Note: the PDK is modified. The flow below ran on ASAP7 with modified .lib files, in which the cells' delays, pin capacitances and power were randomly rescaled. The results are therefore not those of the original ASAP7. The other PDK files (.lef, .gds, wire RC) are unchanged.

**src/rtl/mem8x8_row_reader_pkg.sv**
```systemverilog
// ============================================================================
// mem8x8_row_reader_pkg : shared geometry, FSM states and address helpers
// Revision: 1.0
// ============================================================================
`default_nettype none

package mem8x8_row_reader_pkg;

  localparam int MEM_ROWS   = 8;
  localparam int MEM_ADDR_W = 3;
  localparam int MEM_WIDTH  = 8;

  typedef enum logic [1:0] {
    IDLE   = 2'd0,
    STREAM = 2'd1,
    DONE   = 2'd2
  } state_t;

  // addr[0] is the MSB of the row index; the mapping is a bit reversal,
  // so the same function converts in both directions.
  function automatic logic [MEM_ADDR_W-1:0] addr_to_idx(input logic [MEM_ADDR_W-1:0] a);
    return {a[0], a[1], a[2]};
  endfunction

  function automatic logic [MEM_ADDR_W-1:0] idx_to_addr(input logic [MEM_ADDR_W-1:0] i);
    return {i[0], i[1], i[2]};
  endfunction

endpackage

`default_nettype wire

```
**src/rtl/mem8x8_row_reader_mux.sv**
```systemverilog
// ============================================================================
// mux8to1word : combinational 8:1 word selector, write-demux address order
// Revision: 1.0
// ============================================================================
`default_nettype none

module mux8to1word
  import mem8x8_row_reader_pkg::*;
#(
  parameter int WIDTH = MEM_WIDTH
) (
  input  logic [MEM_ROWS*WIDTH-1:0] rows,
  input  logic [MEM_ADDR_W-1:0]     sel,
  output logic [WIDTH-1:0]          word
);

  logic [MEM_ADDR_W-1:0] idx;

  assign idx  = addr_to_idx(sel);
  assign word = rows[idx*WIDTH +: WIDTH];

endmodule

`default_nettype wire

```
**src/rtl/mem8x8_row_reader.sv**
```systemverilog
// ============================================================================
// mem8x8_row_reader : burst read sequencer streaming rows with valid/ready
// Revision: 1.0
// ============================================================================
`default_nettype none

module mem8x8_row_reader
  import mem8x8_row_reader_pkg::*;
#(
  parameter int WIDTH = MEM_WIDTH
) (
  input  logic                    clk,
  input  logic                    rst_n,
  input  logic [MEM_ROWS*WIDTH-1:0] mem_rows,
  input  logic                    start,
  input  logic [MEM_ADDR_W-1:0]   start_addr,
  input  logic [MEM_ADDR_W-1:0]   burst_len,
  input  logic                    out_ready,
  output logic                    busy,
  output logic                    rd_valid,
  output logic [WIDTH-1:0]        rd_data,
  output logic [MEM_ADDR_W-1:0]   rd_addr,
  output logic                    done
);

  state_t                state, state_nxt;
  logic [MEM_ADDR_W:0]   remaining;
  logic [MEM_ADDR_W-1:0] next_addr;
  logic [MEM_ADDR_W-1:0] sel;
  logic [WIDTH-1:0]      sel_word;
  logic                  handshake;
  logic                  take_start;
  logic                  load_word;

  assign handshake  = (state == STREAM) && out_ready;
  assign take_start = (state == IDLE) && start;
  assign load_word  = take_start || (handshake && (remaining > 4'd1));

  // Increment happens in index space, then maps back to address order.
  assign next_addr = idx_to_addr(addr_to_idx(rd_addr) + 3'd1);
  assign sel       = (state == IDLE) ? start_addr : next_addr;

  mux8to1word #(.WIDTH(WIDTH)) u_mux (
    .rows (mem_rows),
    .sel  (sel),
    .word (sel_word)
  );

  always_comb begin
    state_nxt = state;
    case (state)
      IDLE:    if (start) state_nxt = STREAM;
      STREAM:  if (out_ready && (remaining == 4'd1)) state_nxt = DONE;
      DONE:    state_nxt = IDLE;
      default: state_nxt = IDLE;
    endcase
  end

  always_ff @(posedge clk) begin
    if (!rst_n) begin
      state     <= IDLE;
      remaining <= '0;
      rd_addr   <= '0;
      rd_data   <= '0;
    end else begin
      state <= state_nxt;
      if (take_start)
        remaining <= (burst_len == 3'd0) ? 4'd8 : {1'b0, burst_len};
      else if (handshake)
        remaining <= remaining - 4'd1;
      if (load_word) begin
        rd_addr <= sel;
        rd_data <= sel_word;
      end
    end
  end

  assign busy     = (state != IDLE);
  assign rd_valid = (state == STREAM);
  assign done     = (state == DONE);

endmodule

`default_nettype wire

```
**config.mk**
```make
export PLATFORM = asap7
export DESIGN_NAME = mem8x8_row_reader
export DESIGN_NICKNAME = d
export VERILOG_FILES = /design/src/rtl/mem8x8_row_reader_pkg.sv /design/src/rtl/mem8x8_row_reader_mux.sv /design/src/rtl/mem8x8_row_reader.sv
export SDC_FILE = /design/constraint.sdc
export NUM_CORES = 1
export LEC_CHECK = 0
export ABC_AREA = 1
export BC_NLDM_LIB_FILES = /design/modified/asap7sc7p5t_AO_RVT_FF_nldm_211120.lib /design/modified/asap7sc7p5t_INVBUF_RVT_FF_nldm_220122.lib /design/modified/asap7sc7p5t_OA_RVT_FF_nldm_211120.lib /design/modified/asap7sc7p5t_SIMPLE_RVT_FF_nldm_211120.lib /design/modified/asap7sc7p5t_SEQ_RVT_FF_nldm_220123.lib
export BUFFER_PORTS_ARGS = -buffer_cell BUFx3_ASAP7_75t_R
export CAP_MARGIN = 10
export CELL_PAD_IN_SITES_DETAIL_PLACEMENT = 1
export CELL_PAD_IN_SITES_GLOBAL_PLACEMENT = 1
export CORE_MARGIN = 1.5
export CORE_UTILIZATION = 35
export CORNER = BC
export CTS_CLUSTER_SIZE = 25
export DETAILED_ROUTE_END_ITERATION = 12
export GPL_ROUTABILITY_DRIVEN = 0
export GPL_TIMING_DRIVEN = 1
export PLACE_DENSITY_LB_ADDON = 0.12
export RECOVER_POWER = 100
export SETUP_SLACK_MARGIN = 20.0
export SYNTH_ARGS = -nofsm -noshare
export SYNTH_HDL_FRONTEND = slang
export SYNTH_SLANG_ARGS = --single-unit
```
**constraint.sdc**
```tcl
# times in ps, capacitances in fF
create_clock -name clk -period 240 [get_ports clk]
set_input_delay 0 -clock clk [delete_from_list [all_inputs] [get_ports clk]]
set_output_delay 0 -clock clk [all_outputs]
set_load 1 [all_outputs]
```
**asap7_excerpts/config.mk**
```make
# Some lines of asap7/config.mk
# The design's config.mk overrides what is set with ?=.
export DONT_USE_CELLS          = *x1p*_ASAP7* *xp*_ASAP7*
export DONT_USE_CELLS          += SDF* ICG*
export PLACE_DENSITY ?= 0.60
export MIN_ROUTING_LAYER       ?= M2
export MIN_CLK_ROUTING_LAYER   ?= M4
export MAX_ROUTING_LAYER       ?= M7
```
**asap7_excerpts/tech.lef**
```lef
# Some lines of asap7/lef/asap7_tech_1x_201209.lef
LAYER M2
  TYPE ROUTING ;
  DIRECTION HORIZONTAL ;
  WIDTH 0.018 ;
  PITCH 0.045 0.036 ;
END M2
LAYER M3
  TYPE ROUTING ;
  DIRECTION VERTICAL ;
  PITCH 0.036 ;
  WIDTH 0.018 ;
END M3
LAYER M4
  TYPE ROUTING ;
  DIRECTION HORIZONTAL ;
  PITCH 0.048 ;
  WIDTH 0.024 ;
END M4
LAYER M5
  TYPE ROUTING ;
  DIRECTION VERTICAL ;
  PITCH 0.048 ;
  WIDTH 0.024 ;
END M5
LAYER M6
  TYPE ROUTING ;
  DIRECTION HORIZONTAL ;
  PITCH 0.064 ;
  WIDTH 0.032 ;
END M6
LAYER M7
  TYPE ROUTING ;
  DIRECTION VERTICAL ;
  PITCH 0.064 ;
  WIDTH 0.032 ;
  TYPE ROUTING ;
  DIRECTION VERTICAL ;
END M7
# Some lines of asap7/lef/asap7sc7p5t_28_R_1x_220121a.lef
SITE asap7sc7p5t
  CLASS CORE ;
  SIZE 0.054 BY 0.270 ;
END asap7sc7p5t
```
**asap7_excerpts/setRC.tcl**
```tcl
# Some lines of asap7/setRC.tcl
# kohm/um and fF/um, for estimates until the routed wires are extracted.
set_layer_rc -layer M2 -resistance 4.62311E-02 -capacitance 1.84542E-01
set_layer_rc -layer M3 -resistance 3.63251E-02 -capacitance 1.53955E-01
set_layer_rc -layer M4 -resistance 2.03083E-02 -capacitance 1.89434E-01
set_layer_rc -layer M5 -resistance 1.93005E-02 -capacitance 1.71593E-01
set_layer_rc -layer M6 -resistance 1.18619E-02 -capacitance 1.76146E-01
set_layer_rc -layer M7 -resistance 1.25311E-02 -capacitance 1.47030E-01
set_wire_rc -signal -resistance 3.23151E-02 -capacitance 1.73323E-01
set_wire_rc -clock -resistance 5.13971E-02 -capacitance 1.44549E-01
```
**asap7_excerpts/modified/cells.lib**
```liberty
/* modified .lib (not the original values) */
/* An excerpt, not the whole library; the values are the modified ones that the flow read. Cells:
   for some kinds of gate, the type with the most instances after synthesis of run 1. It also covers
   part of the worst setup path after synthesis of run 1. Some of that path's arcs have their delay
   table, with only the index points near the path's slews and loads. The other tables are samples,
   cut to their first index points. Units and nominal conditions, the same in each file, are given
   once. Other cells, attributes and tables are omitted. */
/* /design/modified/asap7sc7p5t_AO_RVT_FF_nldm_211120.lib (modified) */
library (asap7sc7p5t_AO_RVT_FF_nldm_211120) {
  delay_model : table_lookup;
  capacitive_load_unit (1,ff);
  leakage_power_unit : "1pW";
  time_unit : "1ps";
  voltage_unit : "1V";
  input_threshold_pct_fall : 50;
  input_threshold_pct_rise : 50;
  nom_voltage : 0.77;
  output_threshold_pct_fall : 50;
  output_threshold_pct_rise : 50;
  slew_lower_threshold_pct_fall : 10;
  slew_lower_threshold_pct_rise : 10;
  slew_upper_threshold_pct_fall : 90;
  slew_upper_threshold_pct_rise : 90;
  lu_table_template (delay_template_7x7_x1) {
    variable_1 : input_net_transition;
    variable_2 : total_output_net_capacitance;
  }
  power_lut_template (power_template_7x7_x1) {
    variable_1 : input_transition_time;
    variable_2 : total_output_net_capacitance;
  }
  cell (AOI21x1_ASAP7_75t_R) {
    area : 0.11664;
    leakage_power () {
      value : 77.5609;
    }
    pin (Y) {
      direction : output;
      function : "(!A1 * !B) + (!A2 * !B)";
      max_capacitance : 23.04;
      timing () {
        related_pin : "A2";
        timing_sense : negative_unate;
        timing_type : combinational;
        cell_rise (delay_template_7x7_x1) {
          index_1 ("5, 10, 20");
          index_2 ("0.36, 0.72");
          values ( \
            "4.76571, 5.45468", \
            "5.5912, 6.31833", \
            "6.76435, 7.62084" \
          );
        }
      }
      internal_power () {
        related_pin : "B";
        when : "(!A1 * !A2)";
        rise_power (power_template_7x7_x1) {
          index_1 ("5, 10");
          index_2 ("0.36, 0.72");
          values ( \
            "0.396256, 0.40209", \
            "0.389587, 0.392824" \
          );
        }
      }
    }
    pin (A1) {
      direction : input;
      capacitance : 1.58693;
    }
    pin (A2) {
      direction : input;
      capacitance : 1.39491;
    }
    pin (B) {
      direction : input;
      capacitance : 1.58927;
    }
  }
}
/* /design/modified/asap7sc7p5t_INVBUF_RVT_FF_nldm_220122.lib (modified) */
library (asap7sc7p5t_INVBUF_RVT_FF_nldm_211120) {
  lu_table_template (delay_template_7x7_x1) {
    variable_1 : input_net_transition;
    variable_2 : total_output_net_capacitance;
  }
  cell (BUFx2_ASAP7_75t_R) {
    area : 0.0729;
    leakage_power () {
      value : 55.6663;
    }
    pin (Y) {
      direction : output;
      function : "A";
      max_capacitance : 92.16;
    }
    pin (A) {
      direction : input;
      capacitance : 0.640517;
    }
  }
  cell (BUFx6f_ASAP7_75t_R) {
    area : 0.1458;
    pin (Y) {
      direction : output;
      function : "A";
      max_capacitance : 184.32;
      timing () {
        related_pin : "A";
        timing_sense : positive_unate;
        timing_type : combinational;
        cell_fall (delay_template_7x7_x1) {
          index_1 ("10, 20, 40");
          index_2 ("2.88, 5.76, 11.52, 23.04");
          values ( \
            "17.1073, 19.1796, 22.7136, 28.9243", \
            "21.044, 23.1484, 26.6176, 32.8248", \
            "26.694, 28.9152, 32.5453, 38.8864" \
          );
        }
      }
    }
    pin (A) {
      direction : input;
      capacitance : 1.47981;
    }
  }
  cell (INVx1_ASAP7_75t_R) {
    area : 0.04374;
    leakage_power () {
      value : 22.179;
    }
    pin (Y) {
      direction : output;
      function : "!A";
      max_capacitance : 46.08;
    }
    pin (A) {
      direction : input;
      capacitance : 0.69739;
    }
  }
  cell (INVx5_ASAP7_75t_R) {
    area : 0.10206;
    pin (Y) {
      direction : output;
      function : "!A";
      max_capacitance : 184.32;
      timing () {
        related_pin : "A";
        timing_sense : negative_unate;
        timing_type : combinational;
        cell_fall (delay_template_7x7_x1) {
          index_1 ("10, 20, 40");
          index_2 ("2.88, 5.76, 11.52");
          values ( \
            "5.45155, 7.31069, 10.2837", \
            "6.79518, 9.29023, 13.1264", \
            "8.44663, 11.7897, 16.9084" \
          );
        }
      }
    }
    pin (A) {
      direction : input;
      capacitance : 3.29299;
    }
  }
}
/* /design/modified/asap7sc7p5t_OA_RVT_FF_nldm_211120.lib (modified) */
library (asap7sc7p5t_OA_RVT_FF_nldm_211120) {
  lu_table_template (delay_template_7x7_x1) {
    variable_1 : input_net_transition;
    variable_2 : total_output_net_capacitance;
  }
  cell (OAI21x1_ASAP7_75t_R) {
    area : 0.11664;
    leakage_power () {
      value : 47.6188;
    }
    pin (Y) {
      direction : output;
      function : "(!A1 * !A2) + (!B)";
      max_capacitance : 46.08;
      timing () {
        related_pin : "A1";
        timing_sense : negative_unate;
        timing_type : combinational;
        cell_rise (delay_template_7x7_x1) {
          index_1 ("5, 10");
          index_2 ("0.72, 1.44");
          values ( \
            "8.38651, 10.494", \
            "10.0425, 12.1169" \
          );
        }
      }
    }
    pin (A1) {
      direction : input;
      capacitance : 1.12768;
    }
    pin (A2) {
      direction : input;
      capacitance : 0.981817;
    }
    pin (B) {
      direction : input;
      capacitance : 1.25479;
    }
  }
}
/* /design/modified/asap7sc7p5t_SIMPLE_RVT_FF_nldm_211120.lib (modified) */
library (asap7sc7p5t_SIMPLE_RVT_FF_nldm_250407) {
  lu_table_template (delay_template_7x7) {
    variable_1 : input_net_transition;
    variable_2 : total_output_net_capacitance;
  }
  power_lut_template (power_template_7x7) {
    variable_1 : input_transition_time;
    variable_2 : total_output_net_capacitance;
  }
  cell (AND2x2_ASAP7_75t_R) {
    area : 0.08748;
    cell_leakage_power : 47.5225;
    leakage_power () {
      value : 47.5225;
    }
    pin (Y) {
      direction : output;
      function : "(A * B)";
      max_capacitance : 92.16;
      timing () {
        related_pin : "A";
        timing_sense : positive_unate;
        timing_type : combinational;
        cell_rise (delay_template_7x7) {
          index_1 ("5, 10, 20, 40");
          index_2 ("1.44, 2.88, 5.76");
          values ( \
            "16.5656, 19.4021, 24.2951", \
            "17.6713, 20.5051, 25.3917", \
            "19.6446, 22.4934, 27.3945", \
            "22.4827, 25.3878, 30.3759" \
          );
        }
      }
    }
    pin (A) {
      direction : input;
      capacitance : 0.605114;
    }
    pin (B) {
      direction : input;
      capacitance : 0.617402;
    }
  }
  cell (NAND2x1_ASAP7_75t_R) {
    area : 0.08748;
    cell_leakage_power : 46.7346;
    leakage_power () {
      value : 46.7346;
    }
    pin (Y) {
      direction : output;
      function : "(!A) + (!B)";
      max_capacitance : 46.08;
      internal_power () {
        related_pin : "B";
        rise_power (power_template_7x7) {
          index_1 ("5, 10, 20");
          index_2 ("0.72, 1.44, 2.88");
          values ( \
            "0.383308, 0.41908, 0.45181", \
            "0.3496, 0.380635, 0.416734", \
            "0.337683, 0.356249, 0.381158" \
          );
        }
      }
    }
    pin (A) {
      direction : input;
      capacitance : 1.11135;
    }
    pin (B) {
      direction : input;
      capacitance : 1.11297;
    }
  }
  cell (NAND2x2_ASAP7_75t_R) {
    area : 0.1458;
    pin (Y) {
      direction : output;
      function : "(!A) + (!B)";
      max_capacitance : 92.16;
      timing () {
        related_pin : "B";
        timing_sense : negative_unate;
        timing_type : combinational;
        cell_fall (delay_template_7x7) {
          index_1 ("20, 40");
          index_2 ("2.88, 5.76, 11.52");
          values ( \
            "7.37869, 10.2084, 14.7302", \
            "9.07427, 12.8335, 18.6573" \
          );
        }
      }
    }
    pin (A) {
      direction : input;
      capacitance : 2.16206;
    }
    pin (B) {
      direction : input;
      capacitance : 2.28841;
    }
  }
  cell (NOR2x1_ASAP7_75t_R) {
    area : 0.08748;
    cell_leakage_power : 44.038;
    leakage_power () {
      value : 44.038;
    }
    pin (Y) {
      direction : output;
      function : "(!A * !B)";
      max_capacitance : 46.08;
      timing () {
        related_pin : "A";
        timing_sense : negative_unate;
        timing_type : combinational;
        cell_rise (delay_template_7x7) {
          index_1 ("5, 10");
          index_2 ("0.72, 1.44");
          values ( \
            "8.23732, 10.5307", \
            "9.71692, 12.0835" \
          );
        }
      }
    }
    pin (A) {
      direction : input;
      capacitance : 1.28554;
    }
    pin (B) {
      direction : input;
      capacitance : 1.30294;
    }
  }
  cell (OR2x2_ASAP7_75t_R) {
    area : 0.08748;
    cell_leakage_power : 73.6913;
    leakage_power () {
      value : 73.6913;
    }
    pin (Y) {
      direction : output;
      function : "(A) + (B)";
      max_capacitance : 92.16;
      timing () {
        related_pin : "A";
        timing_sense : positive_unate;
        timing_type : combinational;
        cell_rise (delay_template_7x7) {
          index_1 ("5, 10, 20");
          index_2 ("1.44, 2.88, 5.76");
          values ( \
            "15.7121, 18.3029, 22.8702", \
            "17.4288, 20.013, 24.5887", \
            "20.6645, 23.2485, 27.8122" \
          );
        }
      }
    }
    pin (A) {
      direction : input;
      capacitance : 0.562637;
    }
    pin (B) {
      direction : input;
      capacitance : 0.560601;
    }
  }
  cell (XOR2x2_ASAP7_75t_R) {
    area : 0.16038;
    cell_leakage_power : 143.525;
    leakage_power () {
      value : 143.525;
    }
    pin (Y) {
      direction : output;
      function : "(A * !B) + (!A * B)";
      max_capacitance : 92.16;
      timing () {
        related_pin : "A";
        timing_sense : non_unate;
        timing_type : combinational;
        cell_rise (delay_template_7x7) {
          index_1 ("5, 10");
          index_2 ("1.44, 2.88");
          values ( \
            "19.7156, 21.9221", \
            "20.9679, 23.178" \
          );
        }
      }
    }
    pin (A) {
      direction : input;
      capacitance : 1.30453;
    }
    pin (B) {
      direction : input;
      capacitance : 1.41708;
    }
  }
}
/* /design/modified/asap7sc7p5t_SEQ_RVT_FF_nldm_220123.lib (modified) */
library (asap7sc7p5t_SEQ_RVT_FF_nldm_220123) {
  lu_table_template (delay_template_7x7) {
    variable_1 : input_net_transition;
    variable_2 : total_output_net_capacitance;
  }
  power_lut_template (passive_power_template_7x1) {
    variable_1 : input_transition_time;
  }
  cell (DFFHQNx1_ASAP7_75t_R) {
    area : 0.2916;
    leakage_power () {
      value : 91.9258;
    }
    pin (QN) {
      direction : output;
      function : "IQN";
      max_capacitance : 46.08;
      timing () {
        related_pin : "CLK";
        timing_sense : non_unate;
        timing_type : rising_edge;
        cell_fall (delay_template_7x7) {
          index_1 ("5, 10");
          index_2 ("1.44, 2.88");
          values ( \
            "27.9154, 32.4211", \
            "29.1073, 33.6141" \
          );
        }
      }
    }
    pin (CLK) {
      direction : input;
      capacitance : 0.558551;
      internal_power () {
        when : "(!D * !QN)";
        fall_power (passive_power_template_7x1) {
          index_1 ("5, 10");
          values ( \
            "0.82483, 0.818172" \
          );
        }
      }
    }
    pin (D) {
      direction : input;
      capacitance : 0.664844;
    }
    ff (IQN,IQNN) {
      clocked_on : "CLK";
      next_state : "!D";
    }
  }
}
```
# results with the modified .lib
======== Word level (Yosys, flattened, before mapping) ========
Index checks and enable logic that the tools add are counted.
word-level totals
  word-level logic and storage cells ...... 30
  output and inout port bits .............. 14
  register bits after elaboration ......... 17
  input bits .............................. 74
operators by class
  add/subtract/negate cells ............... 2
  eq/ne operators ......................... 5
  shift-type cells ........................ 1
  mux-type cells .......................... 7
  $lt $le $gt $ge ......................... 1
  reductions and logical operators ........ 10
operators with widths
  kind                                                                             count
  64-bit by 7-bit variable part select with 8-bit output                           1
  4-bit two-way mux                                                                3
  4-bit by 1-bit equality test with 1-bit output, second input constant            1
  4-bit by 1-bit greater-than comparator with 1-bit output, second input constant  1
  1-bit logical AND                                                                4
  2-bit two-way mux                                                                2
  2-bit one-hot mux with 2 select lines                                            1
  2-bit nonzero test                                                               2
  4-bit by 1-bit subtractor with 4-bit output, second input constant               1
  3-bit by 1-bit adder with 3-bit output, second input constant                    1
  3-bit zero test                                                                  1
  3-bit two-way mux                                                                1
  2-bit by 1-bit equality test with 1-bit output, second input constant            1
  2-bit equality test, second input constant                                       1
  2-bit zero test                                                                  1
  2-bit by 1-bit inequality test with 1-bit output, second input constant          1
  2-bit inequality test, second input constant                                     1
  2-bit AND reduction                                                              1
  1-bit logical OR                                                                 1

======== Logic depth before layout (Yosys ltp) ========
Gate-level depths: netlist of run 1.
  depth after elaboration ................. 4
  mapped depth ............................ 11
  gate-level depth less buffers ........... 9

======== Cells and area by module ========
Synthesis of run 1 repeated with hierarchy kept, for this count alone.
unflattened totals
  cells, all modules ...................... 342
  area total of the unflattened synthesis .. 34.132 um2
by module, submodules not included
  module             sequential area each (um2)  cells each  area each (um2)  times used
  mux8to1word        0.000                       214         18.648           1
  mem8x8_row_reader  4.957                       128         15.484           1

======== Worst setup path before layout of run 1 ========
OpenSTA, ideal clock, no wires.
  kind .................................... register to register
  start point ............................. register state[1]
  end point ............................... register rd_data[3]
  arrival time ............................ 166.1 ps
  period minus slack after synthesis ...... 177.3 ps
  library setup time ...................... 11.2 ps
  slack ................................... 62.7 ps
  path buffers ............................ 2
  cell stages (with the launch flop) ...... 11
  cells stage by stage .................... DFFHQNx1 BUFx6f NAND2x2 INVx5 NAND2x2 NAND2x2 NAND2x2 BUFx6f AND2x2 AOI21x1 AOI21x1
on the way
  word-level cells in the longest chain between the ends .. 4
  elaborated cells between the ends (all ways) .. 8
  those cells by class .................... eq/ne (1); shift (1); mux (1); reduce/logical (5)
RTL lines
  what                                                                                            line                     source
  start: declaration                                                                              mem8x8_row_reader.sv:26  state_t state, state_nxt;
  start signal: assignment                                                                        mem8x8_row_reader.sv:66  state <= state_nxt;
  branches (longest 4 deep; another with 64-bit by 7-bit variable part select with 8-bit output)  n/a
  end signal: assignment                                                                          mem8x8_row_reader.sv:73  rd_data <= sel_word;
  end: declaration                                                                                mem8x8_row_reader.sv:21  output logic [WIDTH-1:0] rd_data,
Several ways; the timed one is not identified.
A chain may end at the register's enable or synchronous reset.

======== Final worst setup path of run 1 ========
  start point ............................. register state[1]
  end point ............................... register rd_addr[0]
on the way
  word-level cells in the longest chain between the ends .. 4
  elaborated cells between the ends (all ways) .. 7
  those cells by class .................... eq/ne (1); mux (1); reduce/logical (5)
RTL lines
  what                                            line                     source
  2-bit by 1-bit equality test with 1-bit output  mem8x8_row_reader.sv:35  assign handshake = (state == STREAM) && out_ready;
  1-bit logical AND                               mem8x8_row_reader.sv:35
  1-bit logical AND                               mem8x8_row_reader.sv:37  assign load_word = take_start || (handshake && (remaining > 4'd1));
  1-bit logical OR                                mem8x8_row_reader.sv:37
  end signal: assignment                          mem8x8_row_reader.sv:72  rd_addr <= sel;
  end: declaration                                mem8x8_row_reader.sv:22  output logic [MEM_ADDR_W-1:0] rd_addr,
Parallel ways exist; a longest one is shown, timed or not.

======== The excerpt's cells in the synthesized netlist of run 1 ========
instances and area
  library cell      count  area of all instances (um2)
  NAND2x1           104    9.098
  INVx1             28     1.225
  AOI21x1           23     2.683
  DFFHQNx1          17     4.957
  AND2x2            8      0.700
  BUFx2             8      0.583
  NAND2x2           6      0.875
  XOR2x2            3      0.481
  OAI21x1           3      0.350
  BUFx6f            2      0.292
  NOR2x1            2      0.175
  OR2x2             2      0.175
  INVx5             1      0.102
  other types (11)  70     9.200
  total             277    30.895

======== Worst setup path after synthesis of run 1, arc by arc ========
OpenSTA, ideal clock, no wires.
launch
  kind .................................... register to register
  launch clock arrival .................... 0.0 ps
arc by arc
  library cell  timing arc  edge in and out  slew at the input (ps)  output load (fF)  arc delay (ps)  output arrival (ps)
  DFFHQNx1      CLK->QN     rise->fall       0.0                     1.48              26.8            26.8
  BUFx6f        A->Y        fall->fall       13.7                    8.06              22.0            48.9
  NAND2x2       B->Y        fall->rise       13.3                    11.72             16.9            65.8
  INVx5         A->Y        rise->fall       31.5                    3.40              8.3             74.1
  NAND2x2       B->Y        fall->rise       10.3                    11.12             15.6            89.7
  NAND2x2       B->Y        rise->fall       28.0                    3.87              9.2             98.9
  NAND2x2       A->Y        fall->rise       12.0                    6.47              12.4            111.3
  BUFx6f        A->Y        rise->rise       18.3                    8.77              23.1            134.4
  AND2x2        A->Y        rise->rise       15.9                    1.59              19.1            153.5
  AOI21x1       B->Y        rise->fall       10.2                    1.39              5.8             159.3
  AOI21x1       A2->Y       fall->rise       14.2                    0.66              6.7             166.1
at the end point
  arrival time ............................ 166.1 ps
  required time ........................... 228.8 ps
  slack ................................... 62.7 ps

# results with the modified .lib
==> results of run 1 <==
worst max-delay path by stage:
stage / from / end / cells after the start
final: state[1] / rd_addr[0] / 9
after global routing: state[1] / rd_addr[0] / 9
after CTS: state[1] / rd_data[7] / 9
after detailed placement: state[1] / rd_data[1] / 9
after global placement: state[1] / rd_data[6] / 9
after floorplan: state[1] / rd_data[3] / 10
power by group:
group	internal, uW	switching (uW)	total, uW
logic	269	249	518
registers	148	14.5	163
clock network	36.0	39.0	75.0
through the flow:
step           std cells  instance area (sq um)   util  power [uW]
6_report             506                   45.7  0.533         756
3_3_place_gp         419                   39.7  0.463         646
3_5_place_dp         419                   39.7  0.463         647
4_1_cts              506                   46.0  0.537         767
5_1_grt              506                   45.7  0.533         780
2_1_floorplan        277                   30.9      -         536
synthesized netlist by cell type (3+ instances only):
master	number	area share
NAND2x2	6	0.028
AO21x1	20	0.057
XOR2x2	3	0.016
INVx1	28	0.040
DFFHQNx1	17	0.16
NAND2x1	104	0.29
NAND3x1	36	0.19
BUFx2	8	0.019
OAI21x1	3	0.011
AND2x2	8	0.023
BUFx3	4	0.011
AOI21x1	23	0.087
cell families after synthesis:
family | after synthesis | synth area share
and+or+nand+nor | 161 | 0.553
AOI/OAI and AO/OA | 51 | 0.181
xor gates and xnor gates | 3 | 0.0156
DFF | 17 | 0.160
buffers and inverters | 45 | 0.0901
worst max-delay path, stage by stage (launching register included):
cell      delay [ps]
DFFHQNx1          51
NAND2x2           17
INVx1             16
NAND2x1           24
NAND2x1           16
NAND2x2           17
AOI21x1           37
AO21x1            15
NAND2x1            4
INVx1              6
per-layer routing:
metal  up-vias  wire length, microns
M1        1204                     -
M2        1472                   326
M3         132                   471
M4          56                    72
M5           0                    62
M6           0                     0
M7           -                     0
repair_timing:
item                      4_1_cts  5_1_grt
gates resized for setup         0        0
hold endpoints to repair       16        0
hold buffers                   83        0
setup buffers                   0        0
sequential cells by signal, summed over array words and instances, names as in the netlist:
name       cells
rd_data        8
remaining      4
rd_addr        3
state          2
final cells by class:
class	instances	area, sq um	area share
flip-flops and latches	17	4.96	0.108
multi-input cells	215	23.1	0.505
inverters	29	1.27	0.0277
clock buffers	4	0.292	0.00638
well taps	68	1.98	0.0434
repair buffers	173	14.1	0.309
==> results.py, run 1 <==
metrics = {
    "clock_network": {
        "clock_sinks": 17,
        "cts_tree": "built",
        "path_clk_slew_ps": 31,
        "insertion_delay_ps": 45,
        "cts_made_buffers": 3,
        "h-tree-depth": 1,
        "cts.path.max_buffers": 2,
        "clockRootBuffer": "BUFx2",
    },
    "global_routing": {
        "grt_pass1_vias": 2997,
        "grt_pass1_wl_mm": 1.45,
        "top_usage_layer": "M3",
        "grtUsagem2": 0.135,
        "grt_max_degree": 34,
        "overflow": 0,
        "grt_use_total": 0.0756,
        "grtUsagem3": 0.169,
        "gr-usage-m4": 0.0327,
    },
    "floorplan": {
        "core_sq_um": 85.8,
        "io_pins": 88,
        "die_area_sq_um": 154,
        "die_w_microns": 12.4,
        "die_h_microns": 12.4,
        "rows": 34,
        "initial_core_util": 0.360,
    },
    "routing": {
        "wl_microns": 933,
        "drtIter0Drc": 51,
        "antenna_left": 0,
        "drc": 0,
        "post_drt_via_cell_ratio": 5.66,
        "post_drt_wl_per_cell_microns": 1.84,
        "vias": 2864,
        "drt_pre_antenna_iters": 2,
    },
    "timing": {
        "finalCriticalPeriod_ps": 214,
        "timing.fmax_mhz": 4660,
        "fin_crit_sh": 0.894,
        "rsz0062_at_grt": "false",
        "worst_pin_slew_ps": 140,
        "hold_violations": 0,
        "setup_violations": 0,
        "slew_headroom": 0.562,
        "finalSetupTns_ps": 0,
        "finalMaxSlewViolations": 0,
        "clock-skew-final_ps": 3.14,
        "hold_slack_ps": 2.07,
        "layout_setup_ws_ps": 25.5,
    },
    "worst_setup_path": {
        "r2r_slack_ps": 26,
        "cp.arrival_ps": 254,
        "critical_path.max_fanout": 15,
        "cp.required_ps": 279,
        "worstSetupStartpointType": "register",
        "r2r-end": "rd_addr[0]",
        "crit_type": "reg -> reg",
        "r2r_start": "state[1]",
        "worstRegToRegCells": 9,
        "crit_path_end_kind": "register",
    },
    "final_layout": {
        "drive_above_1_share": 0.445,
        "final_common_cell": "NAND2x1",
        "diodes": 0,
        "fillers": 691,
        "final_cell_mix": "NAND2x1, BUFx2, BUFx3",
        "nNetsFinal": 513,
        "syn_to_final_growth_pct": 48.0,
    },
    "synthesis": {
        "synth-seq-area-share": 0.160,
        "syn-mean-instance-area_sq_um": 0.112,
        "ys_warn_count": 1,
        "synthFlopType": "DFFHQNx1",
        "syn_area_sq_um": 30.9,
        "synth_fp_nets": 351,
        "ys_seq_elements": 17,
        "async_flop_share": 0,
        "syn_inst": 277,
        "ys_types": 24,
    },
    "min_path": {
        "min_from": "start_addr[0]",
        "hold_class": "in -> reg",
        "min_to": "rd_data[0]",
        "holdPathStages": 5,
    },
    "placed_design": {
        "io_buffers": 87,
        "dp_slack_ps": 35.0,
        "hpwl_microns": 650,
    },
    "flow_run": {
        "cap_violations": 0,
    },
    "outcome": {
        "status": "finished clean",
    },
    "power": {
        "power_density_mw_per_mm2": 16500,
        "total_leakage_power_uw": 0.0200,
        "vdd_drop_max_v": 0.00347,
    },
}
Note: power is estimated with default switching activity, not from simulation.
==> run 2: changes to the inputs <==
- CORE_MARGIN: 1.5 -> unset
- CTS_CLUSTER_SIZE: 25 -> 24
# results with the modified .lib
==> run 2 against run 1 <==
  * Critical path depth rose by 1
  * Routed wire length fell by 13%
  * Combinational power rose by 5.2%
  * Fmax fell by 3.7%
  * Register-to-register slack got worse by 8 ps
  * Critical endpoint is now rd_data[7]
  * Largest cell class unchanged
  * Count of clock-buffer cells in the layout did not move
  * Sequential power barely moved
  * Setup slack got worse by 8.3 ps
==> results.py, run 2 (synthesis results as in run 1) <==
metrics = {
    "timing": {
        "clock-skew-final_ps": 2.98,
        "fin_crit_sh": 0.928,
        "finalSetupTns_ps": 0,
        "setup_violations": 0,
        "timing.fmax_mhz": 4490,
        "worst_pin_slew_ps": 138,
        "slew_headroom": 0.569,
        "rsz0062_at_grt": "false",
        "finalCriticalPeriod_ps": 223,
        "finalMaxSlewViolations": 0,
        "hold_violations": 0,
    },
    "worst_setup_path": {
        "critical_path.max_fanout": 19,
        "worstSetupStartpointType": "register",
        "cp.required_ps": 275,
        "crit_path_end_kind": "register",
        "cp.arrival_ps": 258,
        "crit_type": "reg -> reg",
    },
    "placed_design": {
        "hpwl_microns": 609,
        "io_buffers": 87,
        "place_inst": 420,
        "placed_cell_area_sq_um": 39.4,
    },
    "clock_network": {
        "cts_tree": "built",
        "insertion_delay_ps": 45,
        "clockRootBuffer": "BUFx2",
        "h-tree-depth": 1,
        "clock_sinks": 17,
        "cts.path.max_buffers": 2,
        "cts-resized-gates": 0,
        "path_clk_slew_ps": 33,
        "cts_made_buffers": 3,
    },
    "final_layout": {
        "fin_util": 0.530,
        "largestRegisters": "rd_data (8), remaining (4), rd_addr (3)",
        "largest_reg_flops": 8,
        "final_cell_mix": "NAND2x1, BUFx2, BUFx3",
        "final_common_cell": "NAND2x1",
        "diodes": 0,
        "nNetsFinal": 513,
        "top_register": "rd_data",
        "fillers": 728,
        "syn_to_final_growth_pct": 47.2,
        "multi_input_area_sq_um": 23.0,
        "register_area_sq_um": 4.96,
        "final_cells": 506,
        "final_area_sq_um": 45.5,
        "drive_above_1_share": 0.445,
    },
    "routing": {
        "drt_pre_antenna_iters": 3,
        "wl_m2_microns": 302,
        "dr_wl_m4_microns": 64,
        "wl_microns": 814,
        "drc": 0,
        "post_drt_wl_per_cell_microns": 1.61,
        "post_drt_via_cell_ratio": 5.53,
        "vias": 2796,
        "antenna_left": 0,
        "drtIter0Drc": 44,
        "dr_wl_m3_microns": 400,
    },
    "power": {
        "total_leakage_power_uw": 0.0200,
        "p_total_uw": 820,
        "vdd_drop_max_v": 0.00336,
        "power_density_mw_per_mm2": 18000,
    },
    "floorplan": {
        "die_area_sq_um": 130,
        "io_pins": 88,
        "die_w_microns": 11.4,
        "die_h_microns": 11.4,
        "rows": 34,
        "initial_core_util": 0.360,
        "core_sq_um": 85.8,
    },
    "global_routing": {
        "grt_pass1_vias": 2965,
        "grt_max_degree": 34,
        "grt_pass1_wl_mm": 1.36,
        "grt_use_total": 0.0816,
        "overflow": 0,
    },
    "outcome": {
        "status": "finished clean",
    },
    "flow_run": {
        "cap_violations": 0,
    },
    "min_path": {
        "hold_class": "in -> reg",
    },
}
==> run 2: cell count changes in the layout (fill, tap and decap cells not counted) <==
cell and change:
INVx5 +1, BUFx12 +1, NAND2x2 -1, INVx1 -1, BUFx2 -2, BUFx24 -1
BUFx3 +3, NAND2x1 +1, BUFx6f -1
==> run 2: repair_timing <==
item	CTS	global route
hold buffers	82	0
hold endpoints to repair	16	0
setup buffers	0	0
==> run 2: report_power, final <==
part	switching, uW	internal, uW
Sequential	13.9	148
Combinational	253	292
Clock	39.7	73.5
Total	306	514
==> run 2: area by class of cell <==
type	count	share of cell area
repair buffers	173	0.302
multi-input cells	215	0.506
clock buffers	4	0.00994
inverters	29	0.0292
flip-flops and latches	17	0.109
well taps	68	0.0436
==> run 2: through the flow <==
stage | hold slack, ps | setup WS (ps)
2_1_floorplan | 2.64 | 62.7
3_3_place_gp | 19.8 | 50.8
3_5_place_dp | 19.8 | 49.1
4_1_cts | 0.314 | 27.8
5_1_grt | 0.774 | 10.8
6_report | 0.993 | 17.2
==> run 2: metal layers <==
metal  vias to the layer above  GRT usage  part of all wire
M7                           -          0                 0
M6                           0          0                 0
M5                           0     0.0278             0.057
M4                          46     0.0319             0.079
M3                         121      0.170              0.49
M2                        1425      0.166              0.37
M1                        1204          -                 -
==> run 2: critical path, cell delays in order (launching register included) <==
cell and delay [ps]:
DFFHQNx1 49, NAND2x1 28, NAND2x2 15, BUFx3 50, NAND3x1 9, NAND2x1 8
BUFx2 17, NAND2x1 5, NAND2x1 9, AOI21x1 6, AOI21x1 7
==> run 2: final timing paths <==
path	startpoint	slack, ps	cells past startpoint	to
worst min register to register	rd_addr[1]	38	1	rd_addr[1]
worst min-delay path	out_ready	1	5	state[1]
worst max register to register	state[1]	17	10	rd_data[7]
worst max-delay path	state[1]	17	10	rd_data[7]
==> run 3: changes to the inputs <==
- MAX_ROUTING_LAYER: unset -> M5
# results with the modified .lib
==> run 3 against run 2 <==
  * Cell count unchanged
  * Design area down 0.35%
  * Sequential share of layout area about the same
  * Routed wire length up 1.1%
  * Critical path type unchanged
==> results.py, run 3 (synthesis results as in run 1) <==
metrics = {
    "outcome": {
        "status": "finished clean",
    },
    "routing": {
        "post_drt_wl_per_cell_microns": 1.63,
        "post_drt_via_cell_ratio": 5.51,
        "vias": 2787,
        "wl_m2_microns": 321,
        "dr_wl_m4_microns": 53,
        "dr_wl_m3_microns": 401,
        "wl_microns": 823,
        "drtIter0Drc": 65,
        "drc": 0,
        "drt_pre_antenna_iters": 4,
        "antenna_left": 0,
    },
    "global_routing": {
        "gr-usage-m4": 0.0249,
        "grtUsagem3": 0.170,
        "grt_use_total": 0.105,
        "grtUsagem2": 0.167,
        "top_usage_layer": "M3",
        "grt_pass1_wl_mm": 1.33,
        "grt_pass1_vias": 3018,
        "grt_max_degree": 34,
        "overflow": 0,
    },
    "timing": {
        "worst_pin_slew_ps": 138,
        "slew_headroom": 0.567,
        "hold_slack_ps": 1.41,
        "timing.fmax_mhz": 4460,
        "clock-skew-final_ps": 3.98,
        "fin_crit_sh": 0.934,
        "finalSetupTns_ps": 0,
        "finalMaxSlewViolations": 0,
        "finalCriticalPeriod_ps": 224,
        "rsz0062_at_grt": "false",
        "hold_violations": 0,
        "layout_setup_ws_ps": 16.0,
        "setup_violations": 0,
    },
    "worst_setup_path": {
        "critical_path.max_fanout": 33,
        "crit_buf_inv": 1,
        "path_common_cell": "NAND2x1",
        "cp_slowest_stage_delay_ps": 48,
        "crit_path_end_kind": "register",
        "crit_path_cell_trace": "NAND2x1 > NAND2x2 > NAND2x2 > NAND2x1 > NAND2x1 > BUFx2 > NAND2x1 > NAND2x1 > AOI21x1 > AOI21x1",
        "critPathTopFamily": "simple AND/OR/NAND/NOR gates",
        "cp.arrival_ps": 258,
        "worstSetupStartpointType": "register",
        "crit_type": "reg -> reg",
        "cpMaxStageDelayCell": "DFFHQNx1",
        "cp.required_ps": 274,
    },
    "final_layout": {
        "drive_above_1_share": 0.445,
        "largest_reg_flops": 8,
        "top_register": "rd_data",
        "syn_to_final_growth_pct": 46.7,
        "largestRegisters": "rd_data (8), remaining (4), rd_addr (3)",
        "final_cells": 506,
        "nNetsFinal": 513,
        "final_cell_mix": "NAND2x1, BUFx2, BUFx3",
        "final_common_cell": "NAND2x1",
        "diodes": 0,
    },
    "clock_network": {
        "cts_setup_buffers": 0,
        "cts_tree": "built",
        "clock_sinks": 17,
        "cts-resized-gates": 0,
        "cts_made_buffers": 3,
        "insertion_delay_ps": 46,
        "cts.path.max_buffers": 2,
        "clockRootBuffer": "BUFx2",
        "path_clk_slew_ps": 32,
        "cts_hold_buf": 82,
        "h-tree-depth": 1,
    },
    "floorplan": {
        "core_sq_um": 85.8,
        "initial_core_util": 0.360,
        "die_w_microns": 11.4,
        "die_area_sq_um": 130,
        "io_pins": 88,
        "rows": 34,
        "die_h_microns": 11.4,
    },
    "placed_design": {
        "dp_slack_ps": 49.1,
        "place_inst": 420,
        "hpwl_microns": 609,
        "io_buffers": 87,
    },
    "power": {
        "p_total_uw": 783,
        "total_leakage_power_uw": 0.0198,
        "vdd_drop_max_v": 0.00343,
        "power_density_mw_per_mm2": 17300,
    },
    "min_path": {
        "hold_class": "in -> reg",
    },
    "flow_run": {
        "cap_violations": 0,
    },
}
-- run 3: changes by cell type in the layout (fill, tap and decap cells not counted) --
cell    previous run  this run
BUFx12             1         0
BUFx2             99       100
-- run 3: cell type report --
type,count,area [sq um]
inverter,29,1.33
sequential,17,4.96
timing repair buffer,173,13.7
multi-input combinational,215,23.0
fill,706,40.4
clock buffer,4,0.292
tap,68,1.98
-- run 3: where the power goes --
part	switching (uW)	total, uW	internal [uW]
Sequential	14.0	162	148
Clock	38.7	74.7	36.0
Combinational	254	546	292
-- run 3: per-layer routing --
| metal | share of wire | up-vias |
|---|---|---|
| M2 | 0.39 | 1411 |
| M5 | 0.058 | 0 |
| M4 | 0.064 | 51 |
| M1 | - | 1204 |
| M3 | 0.49 | 121 |
| M6 | 0 | 0 |
| M7 | 0 | - |
-- run 3: final timing paths --
check	start	to	slack [ps]	cells past startpoint
worst max register to register	state[1]	rd_data[3]	16	10
worst min-delay path	start_addr[0]	rd_data[4]	1	5
worst min register to register	rd_addr[1]	rd_addr[1]	38	1
worst max-delay path	state[1]	rd_data[3]	16	10
-- run 3: per-stage QoR --
stage	instance area, sq um	utilization
finish	45.3	0.529
floorplan	30.9	-
global route	45.3	0.529
CTS	45.7	0.532
global placement	39.4	0.459
detailed placement	39.4	0.459
-- run 3: tightest hold or removal path, cell delays in order --
cell and delay (ps):
BUFx3 14, NAND2x1 8, AOI21x1 20, AOI21x1 10
AOI21x1 4
